### src/rtl/fifo_uart_tx.sv
// UART transmitter that drains a first-word-fall-through FIFO read port.
// Every frame is start, DSIZE data bits LSB first, optional even parity, then stop bit(s).
//
//   state  | meaning
//   -------+------------------------------------------------------------
//   IDLE   | line high; pop and load the head word when tx_en && !rempty
//   START  | start bit (low) for one bit time
//   DATA   | shreg[0] on the line; shift right at the end of each bit
//   PARITY | stored even parity for one bit time (PARITY_EN=1 only)
//   STOP   | line high for STOP_BITS bit times
module fifo_uart_tx #(
  parameter int DSIZE        = 8,
  parameter int CLKS_PER_BIT = 16,
  parameter int PARITY_EN    = 0,
  parameter int STOP_BITS    = 1
) (
  input  logic             rclk,
  input  logic             rrst,
  input  logic             rempty,
  input  logic [DSIZE-1:0] rdata,
  output logic             rinc,
  input  logic             tx_en,
  output logic             tx,
  output logic             busy
);

  localparam int BW = (CLKS_PER_BIT > 1) ? $clog2(CLKS_PER_BIT) : 1;
  localparam int CW = $clog2(DSIZE + 1);
  localparam logic [BW-1:0] BAUD_LAST = BW'(CLKS_PER_BIT - 1);
  localparam logic [CW-1:0] DATA_LAST = CW'(DSIZE - 1);
  localparam logic [CW-1:0] STOP_LAST = CW'(STOP_BITS - 1);

  typedef enum logic [2:0] {IDLE, START, DATA, PARITY, STOP} state_t;

  state_t           state, state_nxt;
  logic [BW-1:0]    baud_cnt, baud_nxt;
  logic [CW-1:0]    bit_cnt, bit_nxt;
  logic [DSIZE-1:0] shreg, shreg_nxt;
  logic             par_q, par_nxt;
  logic             tx_nxt, busy_nxt, rinc_nxt;
  logic             baud_end;

  assign baud_end = (baud_cnt == BAUD_LAST);

  always_ff @(posedge rclk or posedge rrst) begin
    if (rrst) begin
      state    <= IDLE;
      baud_cnt <= '0;
      bit_cnt  <= '0;
      shreg    <= '0;
      par_q    <= 1'b0;
      tx       <= 1'b1;
      busy     <= 1'b0;
      rinc     <= 1'b0;
    end else begin
      state    <= state_nxt;
      baud_cnt <= baud_nxt;
      bit_cnt  <= bit_nxt;
      shreg    <= shreg_nxt;
      par_q    <= par_nxt;
      tx       <= tx_nxt;
      busy     <= busy_nxt;
      rinc     <= rinc_nxt;
    end
  end

  always_comb begin
    state_nxt = state;
    baud_nxt  = baud_cnt;
    bit_nxt   = bit_cnt;
    shreg_nxt = shreg;
    par_nxt   = par_q;
    rinc_nxt  = 1'b0;
    tx_nxt    = 1'b1;
    busy_nxt  = 1'b0;

    case (state)
      IDLE: begin
        // The pop and the capture share this edge, so rdata is still the head word.
        if (tx_en && !rempty) begin
          state_nxt = START;
          shreg_nxt = rdata;
          par_nxt   = ^rdata;
          baud_nxt  = '0;
          bit_nxt   = '0;
          rinc_nxt  = 1'b1;
        end
      end
      START: begin
        if (baud_end) begin
          baud_nxt  = '0;
          state_nxt = DATA;
        end else begin
          baud_nxt = baud_cnt + 1'b1;
        end
      end
      DATA: begin
        if (baud_end) begin
          baud_nxt  = '0;
          shreg_nxt = shreg >> 1;
          if (bit_cnt == DATA_LAST) begin
            bit_nxt   = '0;
            state_nxt = (PARITY_EN != 0) ? PARITY : STOP;
          end else begin
            bit_nxt = bit_cnt + 1'b1;
          end
        end else begin
          baud_nxt = baud_cnt + 1'b1;
        end
      end
      PARITY: begin
        if (baud_end) begin
          baud_nxt  = '0;
          state_nxt = STOP;
        end else begin
          baud_nxt = baud_cnt + 1'b1;
        end
      end
      STOP: begin
        if (baud_end) begin
          baud_nxt = '0;
          if (bit_cnt == STOP_LAST) begin
            bit_nxt   = '0;
            state_nxt = IDLE;
          end else begin
            bit_nxt = bit_cnt + 1'b1;
          end
        end else begin
          baud_nxt = baud_cnt + 1'b1;
        end
      end
      default: state_nxt = IDLE;
    endcase

    // tx and busy are registered from the next state so they line up with it.
    case (state_nxt)
      START:   tx_nxt = 1'b0;
      DATA:    tx_nxt = shreg_nxt[0];
      PARITY:  tx_nxt = par_nxt;
      default: tx_nxt = 1'b1;
    endcase
    busy_nxt = (state_nxt != IDLE);
  end

endmodule

### config.mk
export PLATFORM = ihp-sg13g2
export DESIGN_NAME = fifo_uart_tx
export DESIGN_NICKNAME = d
export VERILOG_FILES = /design/src/rtl/fifo_uart_tx.sv
export SDC_FILE = /design/constraint.sdc
export NUM_CORES = 1
export LEC_CHECK = 0
export CAP_MARGIN = 20
export CELL_PAD_IN_SITES_DETAIL_PLACEMENT = 1
export CELL_PAD_IN_SITES_GLOBAL_PLACEMENT = 1
export CORE_MARGIN = 24
export CORE_UTILIZATION = 46
export DETAILED_ROUTE_END_ITERATION = 10
export DONT_BUFFER_PORTS = 1
export PLACE_DENSITY = 0.76
export SETUP_SLACK_MARGIN = 0.4
export SLEW_MARGIN = 15
export SYNTH_ARGS = -nofsm -noshare
export SYNTH_HDL_FRONTEND = slang
export SYNTH_SLANG_ARGS = --single-unit
export TNS_END_PERCENT = 1
### constraint.sdc
create_clock -name rclk -period 1.6 [get_ports rclk]
set_input_delay 0.16 -clock rclk [delete_from_list [all_inputs] [get_ports rclk]]
set_output_delay 0.16 -clock rclk [all_outputs]
set_load 0.05 [all_outputs]
==> results of run 1 <==
## cell type report
type | count | share of cell area, %
repair buffers | 14 | 4.67
multi-input cells | 108 | 43.9
clock buffers | 5 | 3.01
clock inverters | 1 | 0.226
inverters | 6 | 1.35
flip-flops and latches | 23 | 46.8
## per-layer routing
metal / GRT usage, % / vias up / part of all wire (%)
Metal4: 0 / 0 / 0.73
Metal2: 11.2 / 499 / 55
Metal1: - / 544 / -
Metal5: 0 / - / 0
Metal3: 6.94 / 12 / 44
## power breakdown
part	total, mW	internal, mW	switching, mW
Combinational	0.524	0.215	0.309
Clock	0.239	0.117	0.122
Sequential	1.24	1.10	0.138
## cell families (layout without fill, tap and decap cells)
family / count (synthesis) / after routing
compound gates: 39 / 39
simple gates: 60 / 60
buf+inv: 11 / 26
flops: 23 / 23
xor+xnor: 9 / 9
## sequential cells by signal, summed over array words and instances, names as in the netlist
| signal | count |
|---|---|
| shreg | 8 |
| baud_cnt | 4 |
| bit_cnt | 4 |
| state | 3 |
| busy | 1 |
| par_q | 1 |
| rinc | 1 |
| tx | 1 |
## cells in the final DEF, fill, tap and decap left out, drive strengths merged, types with 2 or more instances in the layout
cell type / count
nor2b: 2
or4: 2
nand2: 19
buf: 19
nand2b: 3
a21o: 5
and2: 2
dfrbpq: 23
nor3: 3
inv: 7
or3: 3
a21oi: 13
xnor2: 8
nor2: 14
o21ai: 13
a22oi: 8
nand3: 7
## metrics by stage
step | area, µm² | setup slack (ns)
after floorplan | 2250 | 0.471
after detailed placement | 2280 | 0.408
after global placement | 2280 | 0.451
after CTS | 2360 | 0.383
final | 2410 | 0.455
after global routing | 2410 | 0.351
## worst max path at each step
stage               slack [ns]                endpoint  cells past startpoint
finish                    0.45  bit_cnt[2]$_DFFE_PP0P_                      5
global route              0.35  bit_cnt[2]$_DFFE_PP0P_                      5
global placement          0.45            tx$_DFF_PP1_                      5
detailed placement        0.41            tx$_DFF_PP1_                      6
floorplan                 0.47            tx$_DFF_PP1_                      5
CTS                       0.38  bit_cnt[2]$_DFFE_PP0P_                      6
## timing repair
| action | CTS | global route |
|---|---|---|
| setup buffers | 0 | 5 |
| gates resized for setup | 0 | 4 |
| pin swaps | 0 | 3 |
| setup endpoints to repair | 2 | 15 |
==> impl_metrics.ini, run 1 <==
[place]
dpl.cell_count = 146
port-buffer-count = 0
place_congestion = 0.477
dp_hpwl_um = 3210

[pwr]
powerDensity_nw_per_um2 = 829
p_leak_nw = 122
ir_drop_mv = 3.59
power_mw = 2.00

[logic_synthesis]
synth_nets = 154
yosysSeqAreaShare_pct = 50.1
synth_compound_area_share_pct = 17.2
yosysWarnings = 1
muxShareOfSynthArea_pct = 0
ys_ff_latch = 23
yosys.area_share.simple_pct = 23.8
synth_ff_type = dfrbpq_1
synth_cell_type_count = 27
synthTopCellsByCount = dfrbpq_1 (23), nand2_1 (19), a21oi_1 (13), o21ai_1 (13), nor2_1 (12)
netlist_top_cells_area = dfrbpq_1 (50%), nand2_1 (6.1%), a21oi_1 (5.2%)
synth_xor_area_share_pct = 5.81
yosys.area.top_type = dfrbpq_1
synth_top_area_share_pct = 50.1
netlist_area_um2 = 2250
yosysMostFrequentCell = dfrbpq_1
netlist_instances = 142
synth_comb_area_leader = simple AND/OR/NAND/NOR gates
synth.avg_cell_area_um2 = 15.8

[detailed_routing]
drc = 0
wl_metal4_um = 31
wl_metal3_um = 1880
ant_nets = 0
vias = 1055
routed_wl_um = 4270
metal2_length_um = 2360
wl_per_cell_um = 27.2
via_per_inst = 6.72
drt_iter0_drc = 97
drt-pass1-iter-count = 4

[global_route]
grt_usage_pct = 4.42
overflow = 0
grt_pass1_wl_um = 6860
grt_max_degree = 9
grt_pass1_vias = 1057
antenna_found_initial = 0

[worst_setup_path]
critical_path_peak_fanout = 7
worstPathCellList = and4_1 -> and3_1 -> nor2_2 -> o21ai_1 -> o21ai_1
max_stage_delay_ns = 0.25
crit_path_frequent_cell = o21ai_1
worstPathRequired_ns = 1.66
critPathKind = flip-flop to flip-flop
startpoint = baud_cnt[0]$_DFFE_PP0P_
reg2reg_to = bit_cnt[2]$_DFFE_PP0P_
cp-start-kind = flip-flop
path_delay_family = simple AND/OR/NAND/NOR gates
cpMaxStageDelayCell = dfrbpq_1
reg2reg_slack_ns = 0.45
path_buf_inv = 0
crit_arrival_ns = 1.21
rr_startpoint = baud_cnt[0]$_DFFE_PP0P_
cp-end-kind = flip-flop
reg2regPathDepth = 5

[final_layout]
nets = 170
antenna_cells = 0
fin_util_pct = 53.9
final_cells = 157
area_growth_pct = 7.18
drive_gt1_share_pct = 9.55
regArea_um2 = 1130
multi_input_area_um2 = 1060
fillerInstances = 312

[timing]
post-route-min-period_ns = 1.15
slew_headroom_pct = 89.3
setup_tns_ns = 0
slew_violations = 0
holdWs_ns = 0.110
finalCritPeriodShare_pct = 71.6
grt_setup_unrepaired = yes
hold_violations = 0
drv_fanout = 0
finalSetupViolations = 0
worstMarginPinSlew_ns = 0.268
finClkSkew_ns = 0.00335
fmax_ghz = 0.873

[clocking]
htreeDepth = 2
clock_path_buffers = 2
clk_latency_ns = 0.19
cts_made_buffers = 5
clkSinkCount = 23
ctsRootBufferMaster = buf_4
cts_tree = done
clk_pin_slew_ns = 0.04
ctsHoldBuffers = 0

[floorplanning]
die_area_um2 = 13900
die_h_um = 118
rows = 17
io_pins = 15
initial_core_util_pct = 50.3
tap_cells = 0
die_w_um = 118
core_um2 = 4470

[worst_hold_path]
hold_depth = 2
whs_endpoint = shreg[2]$_DFFE_PP0P_
min_from = rdata[2]
hp-class = input port to flip-flop

[status]
run_status = completed

[flow_run]
maxCapViolCount = 0
Note: power is estimated with default switching activity, not from simulation.
==> run 2, diff against run 1 <==
- CORE_UTILIZATION: 46 -> 44
- clock period: 1.6 -> 1 ns (I/O delays scaled with it)
==> run 2 against run 1 <==
The run now ends with setup timing unresolved. Clock power rose by 79%. Fmax rose by 8.1%. Die area rose by 2.7%. Critical path depth rose by 3. Core utilization rose by 1.7 points. Count of clock-buffer cells in the layout rose by 2. Via count rose by 6.5%. Design area rose by 12%. Critical endpoint is now tx$_DFF_PP1_.
==> impl_metrics.ini, run 2 (synthesis results as in run 1) <==
[final_layout]
area_growth_pct = 19.5
final_common_cell = buf_1
nets = 191
antenna_cells = 0
largest_reg_flops = 8
regArea_um2 = 1140
fillerInstances = 321
drive_gt1_share_pct = 20.0
largestRegisters = shreg (8), baud_cnt (4), bit_cnt (4)
final_area_um2 = 2690
multi_input_area_um2 = 1080
top_register = shreg
final_cell_mix = buf_1 (24), nand2_1 (19), dfrbpq_1 (15)

[worst_setup_path]
cp-end-kind = flip-flop
max_stage_delay_ns = 0.20
cpMaxStageDelayCell = dfrbpq_2
reg2reg_slack_ns = -0.06
rr_startpoint = baud_cnt[2]$_DFFE_PP0P_
reg2reg_to = tx$_DFF_PP1_
worstPathRequired_ns = 1.08
worstPathCellList = nand4_1 -> buf_2 -> buf_2 -> nor3_2 -> buf_8 -> a22oi_1 -> nand3_1 -> a21oi_1
reg2regPathDepth = 8
critPathKind = flip-flop to flip-flop
path_delay_family = buffers and inverters
critical_path_peak_fanout = 5
crit_path_frequent_cell = buf_2
cp-start-kind = flip-flop
path_buf_inv = 3
crit_arrival_ns = 1.14

[clocking]
clkSinkCount = 23
htreeDepth = 2
cts_tree = done
cts_made_buffers = 5
clk_latency_ns = 0.20
ctsHoldBuffers = 0
clk_pin_slew_ns = 0.05
ctsRootBufferMaster = buf_4
clock_path_buffers = 2

[floorplanning]
die_h_um = 120
core_um2 = 4830
rows = 18
initial_core_util_pct = 46.5
die_area_um2 = 14300
io_pins = 15
die_w_um = 120
tap_cells = 0

[place]
placed_area_um2 = 2490
port-buffer-count = 0
place_congestion = 0.457
dp_hpwl_um = 3570
pre_cts_ws_ns = -0.103

[worst_hold_path]
hold_depth = 2
whs_endpoint = shreg[7]$_DFFE_PP0P_
hp-class = input port to flip-flop
min_from = rdata[7]

[timing]
drv_fanout = 0
hold_violations = 0
finalSetupViolations = 13
fmax_ghz = 0.944
layout_setup_ws_ns = -0.0598
finClkSkew_ns = 0.00625
grt_setup_unrepaired = yes
worstMarginPinSlew_ns = 0.223
slew_headroom_pct = 91.1
slew_violations = 0
finalCritPeriodShare_pct = 106
post-route-min-period_ns = 1.06

[global_route]
grt_usage_pct = 4.84
grt_max_degree = 9
antenna_found_initial = 0
overflow = 0
grt_pass1_vias = 1171
grt_pass1_wl_um = 7500

[pwr]
switching_share_pct = 29.2
p_clk_share_pct = 12.3
switchingPower_mw = 1.02
p_leak_nw = 132
comb_power_share_pct = 31.2
powerDensity_nw_per_um2 = 1300
intPower_mw = 2.48
ir_drop_mv = 33.2
p_seq_share_pct = 56.5
power_mw = 3.50

[detailed_routing]
ant_nets = 0
drc = 0
routed_wl_um = 4580
vias = 1124
via_per_inst = 6.24
wl_per_cell_um = 25.5
drt-pass1-iter-count = 4
drt_iter0_drc = 90

[flow_run]
maxCapViolCount = 0

[status]
run_status = complete, but fails checks
violations = setup timing
-- run 2: worst max-delay path by stage --
stage	startpoint	to	slack [ns]	depth (start not counted)
after floorplan	baud_cnt[2]$_DFFE_PP0P_	tx$_DFF_PP1_	-0.11	5
after global placement	baud_cnt[2]$_DFFE_PP0P_	busy$_DFF_PP0_	-0.009	5
after detailed placement	baud_cnt[1]$_DFFE_PP0P_	busy$_DFF_PP0_	-0.10	5
after CTS	baud_cnt[3]$_DFFE_PP0P_	busy$_DFF_PP0_	-0.009	7
after global routing	baud_cnt[3]$_DFFE_PP0P_	shreg[7]$_DFFE_PP0P_	-0.15	8
final	baud_cnt[2]$_DFFE_PP0P_	tx$_DFF_PP1_	-0.06	8
-- run 2: metal layers --
layer / vias to the layer above / wire, µm / global-route usage, %
Metal3: 24 / 1740 / 6.59
Metal2: 516 / 2710 / 13.7
Metal1: 584 / - / -
Metal4: 0 / 138 / 0
Metal5: - / 0 / 0
-- run 2: metrics by stage --
stage / instances / utilization (%) / hold WS [ns] / setup TNS (ns)
CTS: 180 / 55.0 / 0.0242 / -0.0257
global placement: 168 / 51.4 / 0.228 / -0.0114
detailed placement: 168 / 51.4 / 0.238 / -0.222
global route: 180 / 55.6 / 0.0379 / -1.51
floorplan: 142 / - / 0.225 / -0.280
finish: 180 / 55.6 / 0.0293 / -0.349
-- run 2: layout make-up --
class	count	area share, %
Clock buffer	7	3.24
Clock inverter	1	0.202
Inverter	6	1.42
Timing Repair Buffer	35	12.5
Sequential cell	23	42.4
Multi-Input combinational cell	108	40.2
-- run 2: repair_timing --
item                                    CTS  global route
resized for setup                        10             7
pin swaps                                22             4
setup buffers                             4             0
endpoints found under the setup margin   26            25
-- run 2: power by group through the flow --
stage                     sequential, mW  combinational [mW]  clock [mW]
final                               1.98                1.09       0.429
after floorplan                     1.94               0.663           0
after global routing                2.00                1.23       0.477
after detailed placement            1.97               0.999           0
after CTS                           1.97                1.04       0.440
after global placement              1.95               0.949           0
==> run 3, diff against run 2 <==
- RECOVER_POWER: default -> 100
==> run 3 against run 2 <==
The flow still finishes with violations (setup timing). Critical path type unchanged. Sequential cell count unchanged. Core utilization fell by 0.23 points. Clock skew increased by 0.00061 ns. Clock power about the same. Critical endpoint unchanged. Critical path depth unchanged. First-iteration DRC count up 12%. Hold slack hardly changed. Register-to-register slack is essentially flat.
==> impl_metrics.ini, run 3 (synthesis results as in run 1) <==
[timing]
finalSetupViolations = 11
layout_setup_ws_ns = -0.0575
grt_setup_unrepaired = yes
setup_tns_ns = -0.332
slew_headroom_pct = 90.2
drv_fanout = 0
holdWs_ns = 0.0291
finClkSkew_ns = 0.00686
fmax_ghz = 0.946
finalCritPeriodShare_pct = 106
post-route-min-period_ns = 1.06
worstMarginPinSlew_ns = 0.246
slew_violations = 0
hold_violations = 0

[worst_setup_path]
crit_arrival_ns = 1.14
cpMaxStageDelayCell = dfrbpq_2
cp-start-kind = flip-flop
critPathKind = flip-flop to flip-flop
reg2regPathDepth = 8
reg2reg_to = tx$_DFF_PP1_
crit_path_frequent_cell = buf_2
cp-end-kind = flip-flop
reg2reg_slack_ns = -0.06
setup.worst_path.end = tx$_DFF_PP1_
critical_path_peak_fanout = 5
worstPathCellList = nand4_1 -> buf_2 -> buf_2 -> nor3_2 -> buf_8 -> a22oi_1 -> nand3_1 -> a21oi_1
rr_startpoint = baud_cnt[2]$_DFFE_PP0P_
path_depth = 8
worstPathRequired_ns = 1.08
path_delay_family = buffers and inverters
startpoint = baud_cnt[2]$_DFFE_PP0P_
max_stage_delay_ns = 0.20
path_buf_inv = 3

[status]
violations = setup timing
run_status = complete, but fails checks

[detailed_routing]
routed_wl_um = 4600
wl_per_cell_um = 25.6
via_per_inst = 6.22
drt_iter0_drc = 101
ant_nets = 0
drc = 0
drt-pass1-iter-count = 4
vias = 1119

[clocking]
clk_latency_ns = 0.20
ctsRootBufferMaster = buf_4
htreeDepth = 2
cts_tree = done
cts_made_buffers = 5
clock_path_buffers = 2
clk_pin_slew_ns = 0.05
clkSinkCount = 23

[global_route]
grt_max_degree = 9
grt_pass1_vias = 1171
grt_pass1_wl_um = 7500
grt_util_metal3_pct = 6.59
antenna_found_initial = 0
overflow = 0
grt.busiest_layer = Metal2
grt_usage_pct = 4.84
use_metal4_pct = 0
groute.layer.metal2.usage_pct = 13.7

[final_layout]
largest_reg_flops = 8
area_growth_pct = 19.0
antenna_cells = 0
largestRegisters = shreg (8), baud_cnt (4), bit_cnt (4)
top_register = shreg
nets = 191
fillerInstances = 324
drive_gt1_share_pct = 17.8
final_cell_mix = buf_1 (26), nand2_1 (19), dfrbpq_1 (16)
final_common_cell = buf_1

[floorplanning]
initial_core_util_pct = 46.5
die_area_um2 = 14300
die_w_um = 120
io_pins = 15
rows = 18
die_h_um = 120
tap_cells = 0
core_um2 = 4830

[place]
pre_cts_ws_ns = -0.103
place_congestion = 0.457
dp_hpwl_um = 3570
port-buffer-count = 0

[pwr]
power_mw = 3.48
powerDensity_nw_per_um2 = 1300
p_leak_nw = 132
ir_drop_mv = 33.2

[flow_run]
maxCapViolCount = 0

[worst_hold_path]
hp-class = input port to flip-flop
run 3: cell types whose count changed in the layout (fill, tap and decap cells not counted):
cell and change:
inv_4 -1, dfrbpq_1 +1, dfrbpq_2 -1, buf_1 +2, buf_2 -2, inv_1 +1
run 3: worst min-delay path by stage:
stage,cells after the start,from,to,slack [ns]
6_report,2,rdata[7],shreg[7]$_DFFE_PP0P_,0.03
5_1_grt,2,rdata[6],shreg[6]$_DFFE_PP0P_,0.04
4_1_cts,2,rdata[7],shreg[7]$_DFFE_PP0P_,0.02
3_5_place_dp,2,rdata[7],shreg[7]$_DFFE_PP0P_,0.24
3_3_place_gp,2,rdata[7],shreg[7]$_DFFE_PP0P_,0.23
2_1_floorplan,2,rdata[7],shreg[7]$_DFFE_PP0P_,0.22
run 3: what timing repair did:
action,in CTS,in global routing
gates resized for setup,10,7
endpoints found under the hold margin,0,0
setup endpoints to repair,26,25
pin swaps,22,4
hold buffers,0,0
setup buffers,4,0
cloned,0,0
run 3: worst register-to-register path, stage by stage (launching register included):
cell and delay [ns]:
dfrbpq_2 0.20, nand4_1 0.13, buf_2 0.13, buf_2 0.08
nor3_2 0.11, buf_8 0.11, a22oi_1 0.08, nand3_1 0.05
a21oi_1 0.05
run 3: layout make-up:
| type | instances | area, µm² | share of cell area [%] |
|---|---|---|---|
| clock buffers | 7 | 87.1 | 3.25 |
| multi-input cells | 108 | 1080 | 40.4 |
| clock inverters | 1 | 5.44 | 0.203 |
| repair buffers | 35 | 332 | 12.4 |
| inverters | 6 | 32.7 | 1.22 |
| flip-flops and latches | 23 | 1140 | 42.5 |
run 3: where the power goes:
part,switching [mW],internal [mW]
Combinational,0.602,0.482
Clock,0.218,0.210
Sequential,0.190,1.77
Total,1.01,2.47
run 3: stage by stage:
stage	util [%]	cells	cell area [µm²]
floorplan	-	142	2260
global placement	51.4	168	2490
detailed placement	51.4	168	2490
CTS	55.0	180	2660
global route	55.4	180	2680
finish	55.4	180	2680
run 3: routing by layer:
metal,share of wire [%],wire (µm)
Metal4,2.5,115
Metal5,0.15,7
Metal2,59,2740
Metal3,38,1740
